--- src/rtl/vec_pkg.sv ---
// Shared types and constants for the 4-lane dot-product operand path.
package vec_pkg;

  localparam int VEC_LANES  = 4;
  localparam int VEC_LANE_W = 32;
  localparam int VEC_W      = VEC_LANES * VEC_LANE_W;
  localparam int VEC_CNT_W  = $clog2(VEC_LANES) + 1;

  typedef logic [VEC_LANE_W-1:0] lane_t;
  typedef logic [VEC_W-1:0]      vec_t;
  typedef logic [VEC_CNT_W-1:0]  lane_cnt_t;

  // FILL: gathering lanes. HOLD: a completed vector waits for the output register.
  typedef enum logic {
    FILL = 1'b0,
    HOLD = 1'b1
  } pack_state_t;

  // Saturating 16-bit increment for event counters.
  function automatic logic [15:0] sat_inc16(input logic [15:0] v);
    return (v == 16'hFFFF) ? v : v + 16'd1;
  endfunction

endpackage

--- src/rtl/vec_out_reg.sv ---
// One-entry valid/ready register. Loads whenever it is empty or its current
// entry is leaving this cycle, so back-to-back traffic has no bubble.
// Handshake: a beat moves when valid && ready are both high at a rising edge;
// a producer holds valid and data stable until that edge.
module vec_out_reg #(
  parameter int W = 8
) (
  input  logic         clk,
  input  logic         rst_n,
  input  logic         in_valid,
  output logic         in_ready,
  input  logic [W-1:0] in_data,
  output logic         out_valid,
  input  logic         out_ready,
  output logic [W-1:0] out_data
);

  logic         valid_q, valid_d;
  logic [W-1:0] data_q, data_d;

  assign in_ready  = !valid_q || out_ready;
  assign out_valid = valid_q;
  assign out_data  = data_q;

  // Next entry: replace on load, otherwise drain on a downstream handshake.
  always_comb begin
    valid_d = valid_q;
    data_d  = data_q;
    if (in_valid && in_ready) begin
      valid_d = 1'b1;
      data_d  = in_data;
    end else if (out_ready) begin
      valid_d = 1'b0;
    end
  end

  // Entry registers.
  always_ff @(posedge clk or negedge rst_n) begin
    if (!rst_n) begin
      valid_q <= 1'b0;
      data_q  <= '0;
    end else begin
      valid_q <= valid_d;
      data_q  <= data_d;
    end
  end

endmodule

--- src/rtl/vec_operand_packer.sv ---
// Packs scalar (a, b) operand pairs into LANES-wide vectors, lane 0 in the
// low bits. A vector closes on the last lane or on in_last; unused upper lanes
// are zero. Optional macro VEC_PACK_PERF_EN adds saturating counters for
// delivered vectors and cycles spent in HOLD.
// Handshake: input and output streams both transfer on valid && ready at a
// rising edge; in_ready depends only on the packer state, never on out_ready.
module vec_operand_packer
  import vec_pkg::*;
#(
  parameter int LANES  = VEC_LANES,
  parameter int LANE_W = VEC_LANE_W
) (
  input  logic                      clk,
  input  logic                      rst_n,
  input  logic                      in_valid,
  output logic                      in_ready,
  input  logic [LANE_W-1:0]         in_a,
  input  logic [LANE_W-1:0]         in_b,
  input  logic                      in_last,
  output logic                      out_valid,
  input  logic                      out_ready,
  output logic [LANES*LANE_W-1:0]   vec_a,
  output logic [LANES*LANE_W-1:0]   vec_b,
  output logic [$clog2(LANES):0]    out_lanes,
  output pack_state_t               dbg_state
`ifdef VEC_PACK_PERF_EN
  ,
  output logic [15:0]               perf_vec_cnt,
  output logic [15:0]               perf_stall_cnt
`endif
);

  localparam int VW = LANES * LANE_W;
  localparam int IW = $clog2(LANES);
  localparam int CW = IW + 1;
  localparam int DW = 2 * VW + CW;

  pack_state_t     state_q, state_d;
  logic [IW-1:0]   idx_q, idx_d;
  logic [VW-1:0]   buf_a_q, buf_a_d;
  logic [VW-1:0]   buf_b_q, buf_b_d;
  logic [VW-1:0]   fill_a, fill_b;
  logic            accept, complete;
  logic            push_valid, push_ready;
  logic [VW-1:0]   push_a, push_b;
  logic [CW-1:0]   push_lanes;
  logic [DW-1:0]   push_data, out_data;

  assign in_ready  = (state_q == FILL);
  assign dbg_state = state_q;
  assign accept    = in_valid && in_ready;
  assign complete  = accept && (in_last || (idx_q == IW'(LANES - 1)));

  // In HOLD idx still points at the closing lane, so the count is the same.
  assign push_lanes = CW'(idx_q) + CW'(1);

  // Fill buffer with the incoming pair merged into lane idx.
  always_comb begin
    fill_a = buf_a_q;
    fill_b = buf_b_q;
    fill_a[int'(idx_q) * LANE_W +: LANE_W] = in_a;
    fill_b[int'(idx_q) * LANE_W +: LANE_W] = in_b;
  end

  // A closing accept offers the merged vector directly; HOLD re-offers the buffer.
  always_comb begin
    push_valid = complete || (state_q == HOLD);
    push_a     = (state_q == HOLD) ? buf_a_q : fill_a;
    push_b     = (state_q == HOLD) ? buf_b_q : fill_b;
    push_data  = {push_lanes, push_a, push_b};
  end

  // Packer FSM next state: fill lanes, hand off or park a completed vector.
  always_comb begin
    state_d = state_q;
    idx_d   = idx_q;
    buf_a_d = buf_a_q;
    buf_b_d = buf_b_q;
    case (state_q)
      FILL: begin
        if (accept) begin
          if (complete) begin
            if (push_ready) begin
              idx_d   = '0;
              buf_a_d = '0;
              buf_b_d = '0;
            end else begin
              buf_a_d = fill_a;
              buf_b_d = fill_b;
              state_d = HOLD;
            end
          end else begin
            buf_a_d = fill_a;
            buf_b_d = fill_b;
            idx_d   = idx_q + IW'(1);
          end
        end
      end
      HOLD: begin
        if (push_ready) begin
          idx_d   = '0;
          buf_a_d = '0;
          buf_b_d = '0;
          state_d = FILL;
        end
      end
      default: begin
        state_d = FILL;
        idx_d   = '0;
        buf_a_d = '0;
        buf_b_d = '0;
      end
    endcase
  end

  // Packer state and fill buffer registers.
  always_ff @(posedge clk or negedge rst_n) begin
    if (!rst_n) begin
      state_q <= FILL;
      idx_q   <= '0;
      buf_a_q <= '0;
      buf_b_q <= '0;
    end else begin
      state_q <= state_d;
      idx_q   <= idx_d;
      buf_a_q <= buf_a_d;
      buf_b_q <= buf_b_d;
    end
  end

  vec_out_reg #(
    .W (DW)
  ) u_out_reg (
    .clk       (clk),
    .rst_n     (rst_n),
    .in_valid  (push_valid),
    .in_ready  (push_ready),
    .in_data   (push_data),
    .out_valid (out_valid),
    .out_ready (out_ready),
    .out_data  (out_data)
  );

  assign {out_lanes, vec_a, vec_b} = out_data;

`ifdef VEC_PACK_PERF_EN
  logic [15:0] vec_cnt_q, vec_cnt_d;
  logic [15:0] stall_cnt_q, stall_cnt_d;

  // Count delivered vectors and HOLD cycles, both saturating.
  always_comb begin
    vec_cnt_d   = (out_valid && out_ready) ? sat_inc16(vec_cnt_q) : vec_cnt_q;
    stall_cnt_d = (state_q == HOLD) ? sat_inc16(stall_cnt_q) : stall_cnt_q;
  end

  // Counter registers.
  always_ff @(posedge clk or negedge rst_n) begin
    if (!rst_n) begin
      vec_cnt_q   <= '0;
      stall_cnt_q <= '0;
    end else begin
      vec_cnt_q   <= vec_cnt_d;
      stall_cnt_q <= stall_cnt_d;
    end
  end

  assign perf_vec_cnt   = vec_cnt_q;
  assign perf_stall_cnt = stall_cnt_q;
`endif

endmodule

--- config.mk ---
export PLATFORM = ihp-sg13g2
export DESIGN_NAME = vec_operand_packer
export DESIGN_NICKNAME = d
export VERILOG_FILES = /design/src/rtl/vec_pkg.sv /design/src/rtl/vec_out_reg.sv /design/src/rtl/vec_operand_packer.sv
export SDC_FILE = /design/constraint.sdc
export NUM_CORES = 1
export LEC_CHECK = 0
export BUFFER_PORTS_ARGS = -buffer_cell sg13g2_buf_2
export CAP_MARGIN = 20
export CORE_AREA = 18 18 319 322
export DETAILED_ROUTE_END_ITERATION = 12
export DIE_AREA = 0 0 337 340
export PLACE_DENSITY = 0.79
export SYNTH_ARGS = -nofsm -noshare
export SYNTH_HDL_FRONTEND = slang
export SYNTH_SLANG_ARGS = --single-unit
export TNS_END_PERCENT = 30
--- constraint.sdc ---
create_clock -name clk -period 2.2 [get_ports clk]
set_input_delay 0.11 -clock clk [delete_from_list [all_inputs] [get_ports clk]]
set_output_delay 0.11 -clock clk [all_outputs]
set_load 0.02 [all_outputs]
; Yosys cells after proc, flatten, opt, wreduce, memory -nomap -nowiden
; Index checks and enable logic that the tools add are counted.
[word_totals]
input_bits = 69
register_bits = 519
word_cells = 48
out_inout_bits = 262
[classes]
add_sub_neg = 3
n_bitwise = 1
reduce_logical = 9
muxes = 23
n_eq_ne = 3
shifts = 3
[ops]
columns = cell, n
row1 = 128-bit two-way mux, 9
row2 = 128-bit case mux with 2 select lines, 2
row3 = 128-bit bitwise mux, 2
row4 = 32-bit by 33-bit indexed part select with 128-bit output, 2
row5 = 32-bit by 33-bit variable shift with 128-bit output (first input constant), 1
row6 = 7-bit negation with 33-bit output, 1
row7 = 2-bit two-way mux, 3
row8 = 1-bit two-way mux, 5
row9 = 2-bit by 1-bit != test with 1-bit output (second input constant), 2
row10 = 2-bit case mux with 2 select lines, 1
row11 = 2-bit by 1-bit adder with 3-bit output (second input constant), 1
row12 = 1-bit logical AND, 3
row13 = 1-bit logical OR, 3
row14 = 2-bit by 1-bit adder with 2-bit output (second input constant), 1
row15 = 2-bit == test (second input constant), 1
row16 = 1-bit case mux with 2 select lines, 1
row17 = 2-bit AND reduction, 1
row18 = 2-bit nonzero test, 1
row19 = 1-bit logical NOT, 1
row20 = 1-bit NOT, 1

; Depth between registers and ports, before layout
; Gate-level depths: netlist (run 1).
[depth]
depth_word = 7
mapped_depth = 8
depth_no_buf = 4

; Modules after synthesis
; Synthesis (run 1) repeated with hierarchy kept, for this count alone.
[unflattened]
hier_cells = 1975
hier_area_um2 = 43355.7
[modules_own_cells]
columns = module, seq_area_each_um2, cells_per_inst, area_each_um2, n_inst
row1 = vec_operand_packer, 12688.1, 1424, 24656.5, 1
row2 = vec_out_reg, 12737.1, 551, 18699.2, 1

; Worst setup path after synthesis (run 1)
; Ideal clock, no wire load.
[synth_path]
path_kind = reg2reg
startpoint = reg state_q (netlist: dbg_state)
endpoint = reg u_out_reg.data_q[254] (netlist: u_out_reg.out_data[254])
setup_time_ps = 118
stages_incl_launch_ff = 9
period_less_slack_ps = 1144
path_slack_ps = 1056
path_buffers = 4
arrival_ps = 1026
required_time_ps = 2082
path_cell_list = dfrbpq_1 buf_8 inv_1 buf_8 a221oi_1 buf_8 buf_8 or2_1 and3_1
[synth_between]
elab_chain_len = 5
elab_cells_between_ends = 6
cone_classes = mux (1) / bitwise (1) / reduce/logical (4)
[synth_rtl]
columns = element, line_no
row1 = "start, declared", vec_operand_packer.sv:38  ; pack_state_t state_q, state_d;
row2 = "start signal, assigned", vec_operand_packer.sv:124  ; state_q <= state_d;
row3 = 1-bit NOT, -
row4 = 1-bit logical AND, vec_operand_packer.sv:51  ; assign accept = in_valid && in_ready;
row5 = 1-bit logical AND, vec_operand_packer.sv:52  ; assign complete = accept && (in_last || (idx_q == IW'(LANES - 1)));
row6 = 1-bit logical OR, vec_operand_packer.sv:67  ; push_valid = complete || (state_q == HOLD);
row7 = 1-bit logical AND, vec_out_reg.sv:29  ; if (in_valid && in_ready) begin
row8 = "end signal, assigned", vec_out_reg.sv:44  ; data_q <= data_d;
row9 = "end, declared", vec_out_reg.sv:19  ; logic [W-1:0] data_q, data_d;
; Parallel ways exist; a longest one is shown, timed or not.
; A chain may end at the register's enable or synchronous reset.

; Final worst setup path (run 1)
[layout_path]
startpoint = reg idx_q[0]
endpoint = reg u_out_reg.data_q[63] (netlist: u_out_reg.out_data[63])
[layout_between]
elab_chain_len = 5
elab_cells_between_ends = 10
cone_classes = add/sub (1) / eq/ne (1) / shift (2) / mux (2) / reduce/logical (4)
[layout_rtl]
columns = element, line_no
row1 = "start, declared", vec_operand_packer.sv:39  ; logic [IW-1:0] idx_q, idx_d;
row2 = "start signal, assigned", vec_operand_packer.sv:125  ; idx_q <= idx_d;
row3 = branches (longest 5 deep; another with 7-bit negation with 33-bit output), -
; Several ways; the timed one is not identified.

==> impl_metrics.toml, run 1 <==
[run_status]
status = "finished with violations"
violations = "fanout limit"

[global_route]
overflow = 0
grt_pass1_vias = 23400
grt_start_max_net_pins = 17
antenna_found_initial = 0
grt_pass1_wl_um = 172000
track_usage = 0.126

[floorplan]
dieArea_sq_um = 115000
start_util = 0.551
rows = 80
taps = 0
die_h_um = 340
ioPinCount = 331
core_area_sq_um = 90900
die_w_um = 337

[yosys]
synth_area_sq_um = 50100
avgSynthCellArea_sq_um = 17.8
synth_top_area_share = 0.508
yosys.area_share.simple = 0.101
synth_compound_area_frac = 0.153
yosys_warnings = 1
ys_seq_area_frac = 0.508
synth_comb_area_leader = "compound AO/OA/AOI/OAI gates"
yosysTopAreaCell = "dfrbpq_1"
synth.area.top_cells = "dfrbpq_1 51%, mux2_1 9.2%, a221oi_1 7.4%, nand2_1 5.0%, inv_1 5.0%"
syn-num-nets = 2877
ys_types = 28
synth-seq-cells = 519
yosys.area_share.xor_xnor = 0
synthMuxAreaShare = 0.0924
netlist_instances = 2808

[placement]
portBuffers = 330
gp_congestion = 0.549
hpwlAfterDp_um = 85500
dp_slack_ns = 0.220

[clocking]
numClockSinks = 519
root_buffer = "buf_16"
postCtsSetupBuffers = 0
cts_tree = "done"
cts_buffer_depth = 3
clk_latency_ns = 0.34
clk_pin_slew_ns = 0.03
h-tree-depth = 4
cts_made_buffers = 82

[detailed_routing]
antenna_left = 0
first_iter_violations = 1866
vias = 23400
wl_metal2_um = 57000
dr_wl_metal4_um = 5860
firstDrtPassIters = 5
wl_per_cell_um = 32.7
metal3_length_um = 50100
drc = 0
routed_via_density = 6.77
finalWirelength_um = 113000

[pwr]
peakVddDrop_uv = 17200
power_mw = 41.1
p_leak_nw = 2580
p_per_area_nw_per_um2 = 729

[sta]
whs_ns = 0.0740
finalSetupViolations = 0
slew_viol_final = 0
rsz0062_at_grt = "false"
hold_viol = 0
clock.fmax_mhz = 517
fin_crit_ns = 1.93
skew_ns = 0.0120
fin_ws_ns = 0.265
maxSlewHeadroom = 0.805
tns_ns = 0
worstMarginPinSlew_ns = 0.490
drv_fanout = 1
finalCritPeriodShare = 0.879

[cells_and_area]
final_nets = 3514
diodes = 0
drive_gt1_frac = 0.140
area_delta_synth_final_pct = 12.6

[hold_path]
min_from = "in_valid"
hold_class = "in2reg"

[run]
cap_violations = 0

[critical_path]
critPathCaptureType = "register"
worst-path-max-fanout = 8
timing.critical_path.from = "idx_q[0]$_DFFE_PN0P_"
r2r_start = "idx_q[0]$_DFFE_PN0P_"
crit_type = "reg2reg"
worstPathRequired_ns = 2.39
startpoint_type = "register"
critPathArrivalTime_ns = 2.13
-- synth_stat cells --
library cell and n:
inv_2 1, mux2_1 255, nor2b_1 3, o21ai_1 230
or2_1 3, nand2b_1 8, nor4_2 1, nand4_1 32
or4_1 1, a21oi_2 1, nand2_2 1, nand3_1 170
inv_1 456, buf_4 22, a221oi_1 256, nor2_1 62
and3_1 2, a21oi_1 204, a21o_1 1, nor4_1 1
buf_2 78, buf_8 99, buf_1 30, nor2_2 1
nand2_1 343, buf_16 27, dfrbpq_1 519, or3_1 1
-- power by group --
part           switching [mW]  internal, mW  total, mW
clock network            3.00          6.39       9.39
logic                    6.35          4.88       11.2
registers                2.01          18.5       20.5
total                    11.4          29.8       41.1
-- state kept, by name, summed over array words and instances (netlist names) --
register and cells:
buf_a_q 128, buf_b_q 128, dbg_state 1, idx_q 2
u_out_reg.out_data 259, u_out_reg.out_valid 1
-- critical path: stages, from the launching register on --
cell,delay [ns]
dfrbpq_1,0.19
buf_1,0.16
a21oi_2,0.15
nor2_2,0.07
o21ai_1,0.40
buf_4,0.27
buf_8,0.09
buf_1,0.17
buf_1,0.19
a221oi_1,0.11
-- area by class of cell --
class | count | area [sq um]
clock buffer | 97 | 4400
clock inverter | 1 | 5.44
fill | 4346 | 34500
inverter | 457 | 2490
multi-input combinational | 1576 | 17400
sequential | 519 | 25400
timing repair buffer | 809 | 6720
-- through the flow --
stage | std cells | util | instance area [sq um]
floorplan | 2808 | - | 50100
global placement | 3359 | 0.572 | 52000
detailed placement | 3360 | 0.572 | 52000
CTS | 3459 | 0.621 | 56400
global route | 3459 | 0.621 | 56400
finish | 3459 | 0.621 | 56400
-- kinds of logic after synthesis --
family          Yosys count
simple gates            629
compound gates          692
mux                     255
buf+inv                 713
flops                   519
-- routing by layer --
metal | share of wire | track usage
Metal2 | 0.50 | 0.310
Metal3 | 0.44 | 0.200
Metal4 | 0.052 | 0.00693
Metal5 | 0.00028 | 0
-- final timing paths --
path	to	slack, ns	cells after the start
worst max-delay path	u_out_reg.out_data[63]$_DFFE_PN0P_	0.27	9
worst min-delay path	buf_b_q[101]$_DFFE_PN0P_	0.07	3
worst max register to register	u_out_reg.out_data[63]$_DFFE_PN0P_	0.27	9
worst min register to register	u_out_reg.out_data[256]$_DFFE_PN0P_	0.29	2
max in group asynchronous	buf_b_q[45]$_DFFE_PN0P_	1.21	5
min in group asynchronous	u_out_reg.out_data[177]$_DFFE_PN0P_	0.15	1
-- cells in the final DEF, fill, tap and decap left out, types with 2 or more instances in the layout --
cell      instances
nand4_1          32
or2_1             3
inv_1           457
dfrbpq_1        519
nor2_1           62
mux2_1          255
buf_1           426
buf_8             6
and3_1            2
o21ai_1         230
nand2b_1          8
nand2_1         343
buf_2           366
buf_16           97
nor2b_1           3
buf_4            10
a21oi_1         204
nand3_1         170
a221oi_1        256
-- repair_timing --
action | CTS | global route
gates resized for setup | 0 | 0
hold buffers | 1 | 0
endpoints found under the hold margin | 1 | 0
setup endpoints to repair | 0 | 0
(Power assumes the default switching activity.)
==> run 2: changes to the inputs <==
--- a/config.mk
+++ b/config.mk
@@ -7,11 +7,12 @@
 export LEC_CHECK = 0
 export BUFFER_PORTS_ARGS = -buffer_cell sg13g2_buf_2
 export CAP_MARGIN = 20
-export CORE_AREA = 18 18 319 322
+export CORE_AREA = 18 18 298 301
 export DETAILED_ROUTE_END_ITERATION = 12
-export DIE_AREA = 0 0 337 340
-export PLACE_DENSITY = 0.79
+export DIE_AREA = 0 0 316 319
+export PLACE_DENSITY = 0.81
 export SYNTH_ARGS = -nofsm -noshare
 export SYNTH_HDL_FRONTEND = slang
+export SYNTH_HIERARCHICAL = 1
 export SYNTH_SLANG_ARGS = --single-unit
 export TNS_END_PERCENT = 30
==> run 2 against run 1 <==
Net effect: sequential share of layout area rose by 5.1 points; critical path type unchanged; first-iteration DRC count down 49%; cell count decreased by 26%; the flow still finishes with violations (fanout limit); sequential power down 13%; register-to-register slack better by 0.11 ns; via count shrank 29%; critical path depth is 2 lower; wire length down 21%; die area down 12%; count of clock-buffer cells in the layout did not move; area after synthesis decreased by 13%.
==> impl_metrics.toml, run 2 <==
[pwr]
swShare = 0.233
p_per_area_nw_per_um2 = 690
p_seq_frac = 0.512
peakVddDrop_uv = 13000
combPwrFrac = 0.221
power_mw = 35.0
power.net_switching_mw = 8.15
p_int_mw = 26.8
clockPowerShare = 0.267
p_leak_nw = 2170

[yosys]
syn-num-nets = 2044
synth.most_common_cell = "dfrbpq_1"
ys_types = 27
yosys.area_share.simple = 0.0389
synth_ff_type = "dfrbpq_1"
synth_area_sq_um = 43400
yosys_warnings = 4
synthMuxAreaShare = 0.189
yosys.area_share.xor_xnor = 0.000335
synth_commonest_cells = "519 x dfrbpq_1, 452 x mux2_1, 260 x inv_1"
synth_comb_area_leader = "multiplexers"
ys_seq_area_frac = 0.586
synth-seq-cells = 519
yosysTopAreaCell = "dfrbpq_1"
synth_top_area_share = 0.586
synth.area.top_cells = "dfrbpq_1 59%, mux2_1 19%, o21ai_1 4.1%, nand2_1 3.3%, inv_1 3.3%"
avgSynthCellArea_sq_um = 22.0
synth_compound_area_frac = 0.0753
netlist_instances = 1975

[sta]
drv_fanout = 1
tns_ns = 0
skew_ns = 0.00746
finalCritPeriodShare = 0.831
clock.fmax_mhz = 547
finalSetupViolations = 0
maxSlewHeadroom = 0.754
hold_viol = 0
slew_viol_final = 0
rsz0062_at_grt = "false"
fin_ws_ns = 0.373
worstMarginPinSlew_ns = 0.618
fin_crit_ns = 1.83

[cells_and_area]
final_nets = 2616
largest_reg_flops = 259
mostFrequentLayoutCells = "519 x dfrbpq_1, 452 x mux2_1, 361 x buf_2"
drive_gt1_frac = 0.187
final_core_utilization = 0.648
diodes = 0
stdcell_count = 2561
layout_commonest_cell = "dfrbpq_1"
area_delta_synth_final_pct = 16.8

[placement]
placed_cells = 2405
hpwlAfterDp_um = 65600
gp_congestion = 0.550
portBuffers = 330
dp_slack_ns = 0.315

[floorplan]
ioPinCount = 331
dieArea_sq_um = 101000
core_area_sq_um = 78100
rows = 74
taps = 0
start_util = 0.555
die_h_um = 319
die_w_um = 316

[detailed_routing]
finalWirelength_um = 88900
firstDrtPassIters = 5
drc = 0
routed_via_density = 6.49
antenna_left = 0
first_iter_violations = 955
wl_per_cell_um = 34.7
vias = 16600

[clocking]
clk_latency_ns = 0.32
cts_made_buffers = 82
clk_pin_slew_ns = 0.03
cts_tree = "done"
hold_buffers = 58
h-tree-depth = 4
numClockSinks = 519
root_buffer = "buf_16"
cts_buffer_depth = 3
postCtsSetupBuffers = 0
cts_resized = 0

[global_route]
grt_start_max_net_pins = 17
overflow = 0
grt_pass1_wl_um = 134000
grt_pass1_vias = 17300
antenna_found_initial = 0
track_usage = 0.113

[run_status]
violations = "fanout limit"
status = "finished with violations"

[hold_path]
hold_class = "in2reg"

[critical_path]
critPathArrivalTime_ns = 2.01
critPathCaptureType = "register"
worstPathRequired_ns = 2.39
crit_type = "reg2reg"
worst-path-max-fanout = 8
startpoint_type = "register"

[run]
cap_violations = 0
## run 2: cell types whose count changed after synthesis, sizes merged, moves of 4 or more
cell,previous run,this run
a221oi,256,2
a21oi,205,2
inv,457,260
mux2,255,452
nand3,170,0
nand2,344,197
a22oi,0,128
buf,256,190
nor2,63,6
nand4,32,0
o21ai,230,198
and2,0,4
nor3,0,4
## run 2: worst max-delay path: stages, from the launching register on
cell and delay, ns:
dfrbpq_1 0.21, buf_1 0.15, nor2_1 0.12, nor2_1 0.06, o21ai_1 0.49, buf_2 0.29
buf_1 0.25, o21ai_1 0.12
## run 2: area by class of cell
| cell class | count | area (sq um) |
|---|---|---|
| sequential | 519 | 25400 |
| clock buffer | 97 | 4400 |
| fill | 3369 | 27500 |
| timing repair buffer | 678 | 6250 |
| multi-input combinational | 1006 | 13200 |
| clock inverter | 1 | 5.44 |
| inverter | 260 | 1420 |
## run 2: cells by family (layout without fill, tap and decap cells)
kind of cell           after synthesis  count (layout)
AO/OA/AOI/OAI                      332             332
XOR/XNOR                             1               1
buffers and inverters              450            1036
flip-flops                         519             519
multiplexers                       452             452
AND/OR/NAND/NOR                    221             221
## run 2: power groups by stage
| stage | Sequential, mW | Clock, mW | Combinational [mW] |
|---|---|---|---|
| final | 17.9 | 9.32 | 7.72 |
| after global routing | 18.1 | 9.71 | 8.30 |
| after CTS | 17.9 | 9.35 | 7.75 |
| after detailed placement | 18.0 | 0 | 7.61 |
| after global placement | 17.9 | 0 | 7.44 |
| after floorplan | 18.6 | 0 | 4.30 |
## run 2: through the flow
step | hold slack [ns] | cell area (sq um)
3_3_place_gp | 0.287 | 45300
4_1_cts | 0.000634 | 50700
5_1_grt | 0.0163 | 50700
3_5_place_dp | 0.291 | 45300
2_1_floorplan | 0.207 | 43400
6_report | 0.0507 | 50700
## run 2: worst paths after layout
| kind | from | endpoint | slack, ns | depth (start not counted) |
|---|---|---|---|---|
| worst max-delay path | dbg_state$_DFF_PN0_ | buf_b_q[93]$_DFFE_PN0P_ | 0.37 | 7 |
| worst min-delay path | in_a[3] | buf_a_q[35]$_DFFE_PN0P_ | 0.05 | 3 |
| worst max register to register | dbg_state$_DFF_PN0_ | buf_b_q[93]$_DFFE_PN0P_ | 0.37 | 7 |
| worst min register to register | buf_a_q[19]$_DFFE_PN0P_ | buf_a_q[19]$_DFFE_PN0P_ | 0.30 | 2 |
| max in group asynchronous | rst_n | buf_a_q[125]$_DFFE_PN0P_ | 1.32 | 5 |
| min in group asynchronous | rst_n | buf_a_q[48]$_DFFE_PN0P_ | 0.19 | 2 |
## run 2: per-layer routing
layer	wire length, um	global-route usage	part of all wire
Metal3	38700	0.177	0.44
Metal5	2	0	0.000023
Metal4	3390	0.00493	0.038
Metal2	46800	0.281	0.53
==> run 3: changes to the inputs <==
==> constraint.sdc (replaced) <==
create_clock -name clk -period 1.7 [get_ports clk]
set_input_delay 0.085 -clock clk [delete_from_list [all_inputs] [get_ports clk]]
set_output_delay 0.085 -clock clk [all_outputs]
set_load 0.02 [all_outputs]
==> run 3 against run 2 <==
Net effect: the flow still finishes with violations (fanout limit); register-to-register slack lost 0.26 ns; critical path depth grew 4; clock skew rose by 0.0086 ns; sequential share of layout area shrank 0.42 points; clock power is 30% higher; setup slack worse by 0.31 ns; non-clock buffer count increased by 30.
==> impl_metrics.toml, run 3 (synthesis gave the netlist of run 2 again) <==
[floorplan]
core_area_sq_um = 78100
rows = 74
taps = 0
dieArea_sq_um = 101000
die_w_um = 316
ioPinCount = 331
start_util = 0.555
die_h_um = 319

[detailed_routing]
vias = 16900
finalWirelength_um = 91700
firstDrtPassIters = 5
wl_per_cell_um = 35.4
routed_via_density = 6.53
antenna_left = 0
first_iter_violations = 1083
drc = 0

[cells_and_area]
area_delta_synth_final_pct = 17.8
final_nets = 2646
design_area_sq_um = 51100
diodes = 0
mostFrequentLayoutCells = "519 x dfrbpq_1, 452 x mux2_1, 377 x buf_2"
layout_commonest_cell = "dfrbpq_1"
stdcell_count = 2591
largest_reg_flops = 259
drive_gt1_frac = 0.196

[clocking]
clk_pin_slew_ns = 0.02
cts_tree = "done"
root_buffer = "buf_16"
cts_made_buffers = 82
cts_buffer_depth = 3
numClockSinks = 519
clk_latency_ns = 0.33
h-tree-depth = 4

[critical_path]
critPathArrivalTime_ns = 1.83
r2r_cells = 9
r2r_start = "idx_q[0]$_DFFE_PN0P_"
reg2reg_slack_ns = 0.11
startpoint_type = "input port"
worstPathRequired_ns = 1.90
rr_endpoint = "u_out_reg/out_data[184]$_DFFE_PN0P_"
crit_type = "in2reg"
worst-path-max-fanout = 8
critPathCaptureType = "register"

[hold_path]
min_to = "buf_a_q[56]$_DFFE_PN0P_"
hold_depth = 3
min_from = "in_a[24]"
hold_class = "in2reg"

[global_route]
overflow = 0
antenna_found_initial = 0
grt_start_max_net_pins = 17
grt_pass1_wl_um = 137000
track_usage = 0.116
grt_pass1_vias = 17600

[sta]
drv_fanout = 1
fin_crit_ns = 1.63
slew_viol_final = 0
finalSetupViolations = 0
whs_ns = 0.0291
rsz0062_at_grt = "false"
finalCritPeriodShare = 0.961
worstMarginPinSlew_ns = 0.380
maxSlewHeadroom = 0.849
skew_ns = 0.0161
clock.fmax_mhz = 612
hold_viol = 0

[placement]
gp_congestion = 0.537
portBuffers = 330
placed_cells = 2429
dpl_cell_area_sq_um = 45600
hpwlAfterDp_um = 66400

[pwr]
p_per_area_nw_per_um2 = 891
p_leak_nw = 2160
peakVddDrop_uv = 11600

[run_status]
violations = "fanout limit"
status = "finished with violations"

[run]
cap_violations = 0
run 3: metrics by stage:
stage | setup slack [ns] | TNS (ns) | util | power [mW]
floorplan | 0.487 | 0 | - | 29.7
global placement | 0.105 | 0 | 0.584 | 32.9
detailed placement | -0.0214 | -0.0473 | 0.584 | 33.3
CTS | 0.0938 | 0 | 0.654 | 45.6
global route | 0.0180 | 0 | 0.654 | 47.0
finish | 0.0668 | 0 | 0.654 | 45.5
run 3: metal layers:
layer / up-vias / wire [um] / part of all wire / GRT usage
Metal5: - / 27 / 0.00029 / 0
Metal4: 2 / 4130 / 0.045 / 0.00534
Metal3: 602 / 39000 / 0.43 / 0.177
Metal2: 8061 / 48500 / 0.53 / 0.293
Metal1: 8245 / - / - / -
run 3: worst max path at each step:
stage / from / end / slack (ns) / cells after the start
finish: out_ready / buf_b_q[20]$_DFFE_PN0P_ / 0.07 / 11
global placement: dbg_state$_DFF_PN0_ / buf_a_q[85]$_DFFE_PN0P_ / 0.10 / 7
floorplan: u_out_reg/out_valid$_DFFE_PN0P_ / buf_a_q[100]$_DFFE_PN0P_ / 0.49 / 9
detailed placement: idx_q[1]$_DFFE_PN0P_ / buf_a_q[83]$_DFFE_PN0P_ / -0.02 / 6
global route: idx_q[1]$_DFFE_PN0P_ / buf_a_q[89]$_DFFE_PN0P_ / 0.02 / 7
CTS: idx_q[0]$_DFFE_PN0P_ / u_out_reg/out_data[184]$_DFFE_PN0P_ / 0.09 / 9
run 3: power by group:
group | internal, mW | switching, mW
clock | 8.27 | 3.84
combinational | 4.86 | 5.36
sequential | 21.7 | 1.49
total | 34.8 | 10.7
run 3: worst max-delay path, cell delays in order:
cell and delay (ns):
dlygate4sd3_1 0.36, buf_2 0.09, nand2b_2 0.15, buf_1 0.15, and2_1 0.10, a221oi_1 0.30
buf_8 0.18, buf_8 0.09, buf_1 0.16, a22oi_1 0.10, inv_1 0.05
run 3: timing repair:
action                                  CTS  global route
hold buffers                             62             0
endpoints found under the hold margin   196             0
setup buffers                             2             0
gates cloned                              0             0
resized for setup                         0             0
pin swaps                                 1             1
endpoints found under the setup margin   36             3
run 3: area by class of cell:
| type | count | area, sq um |
|---|---|---|
| clock buffer | 97 | 4400 |
| timing repair buffer | 708 | 6680 |
| sequential | 519 | 25400 |
| fill | 3304 | 27000 |
| inverter | 260 | 1420 |
| multi-input combinational | 1006 | 13200 |
| clock inverter | 1 | 5.44 |
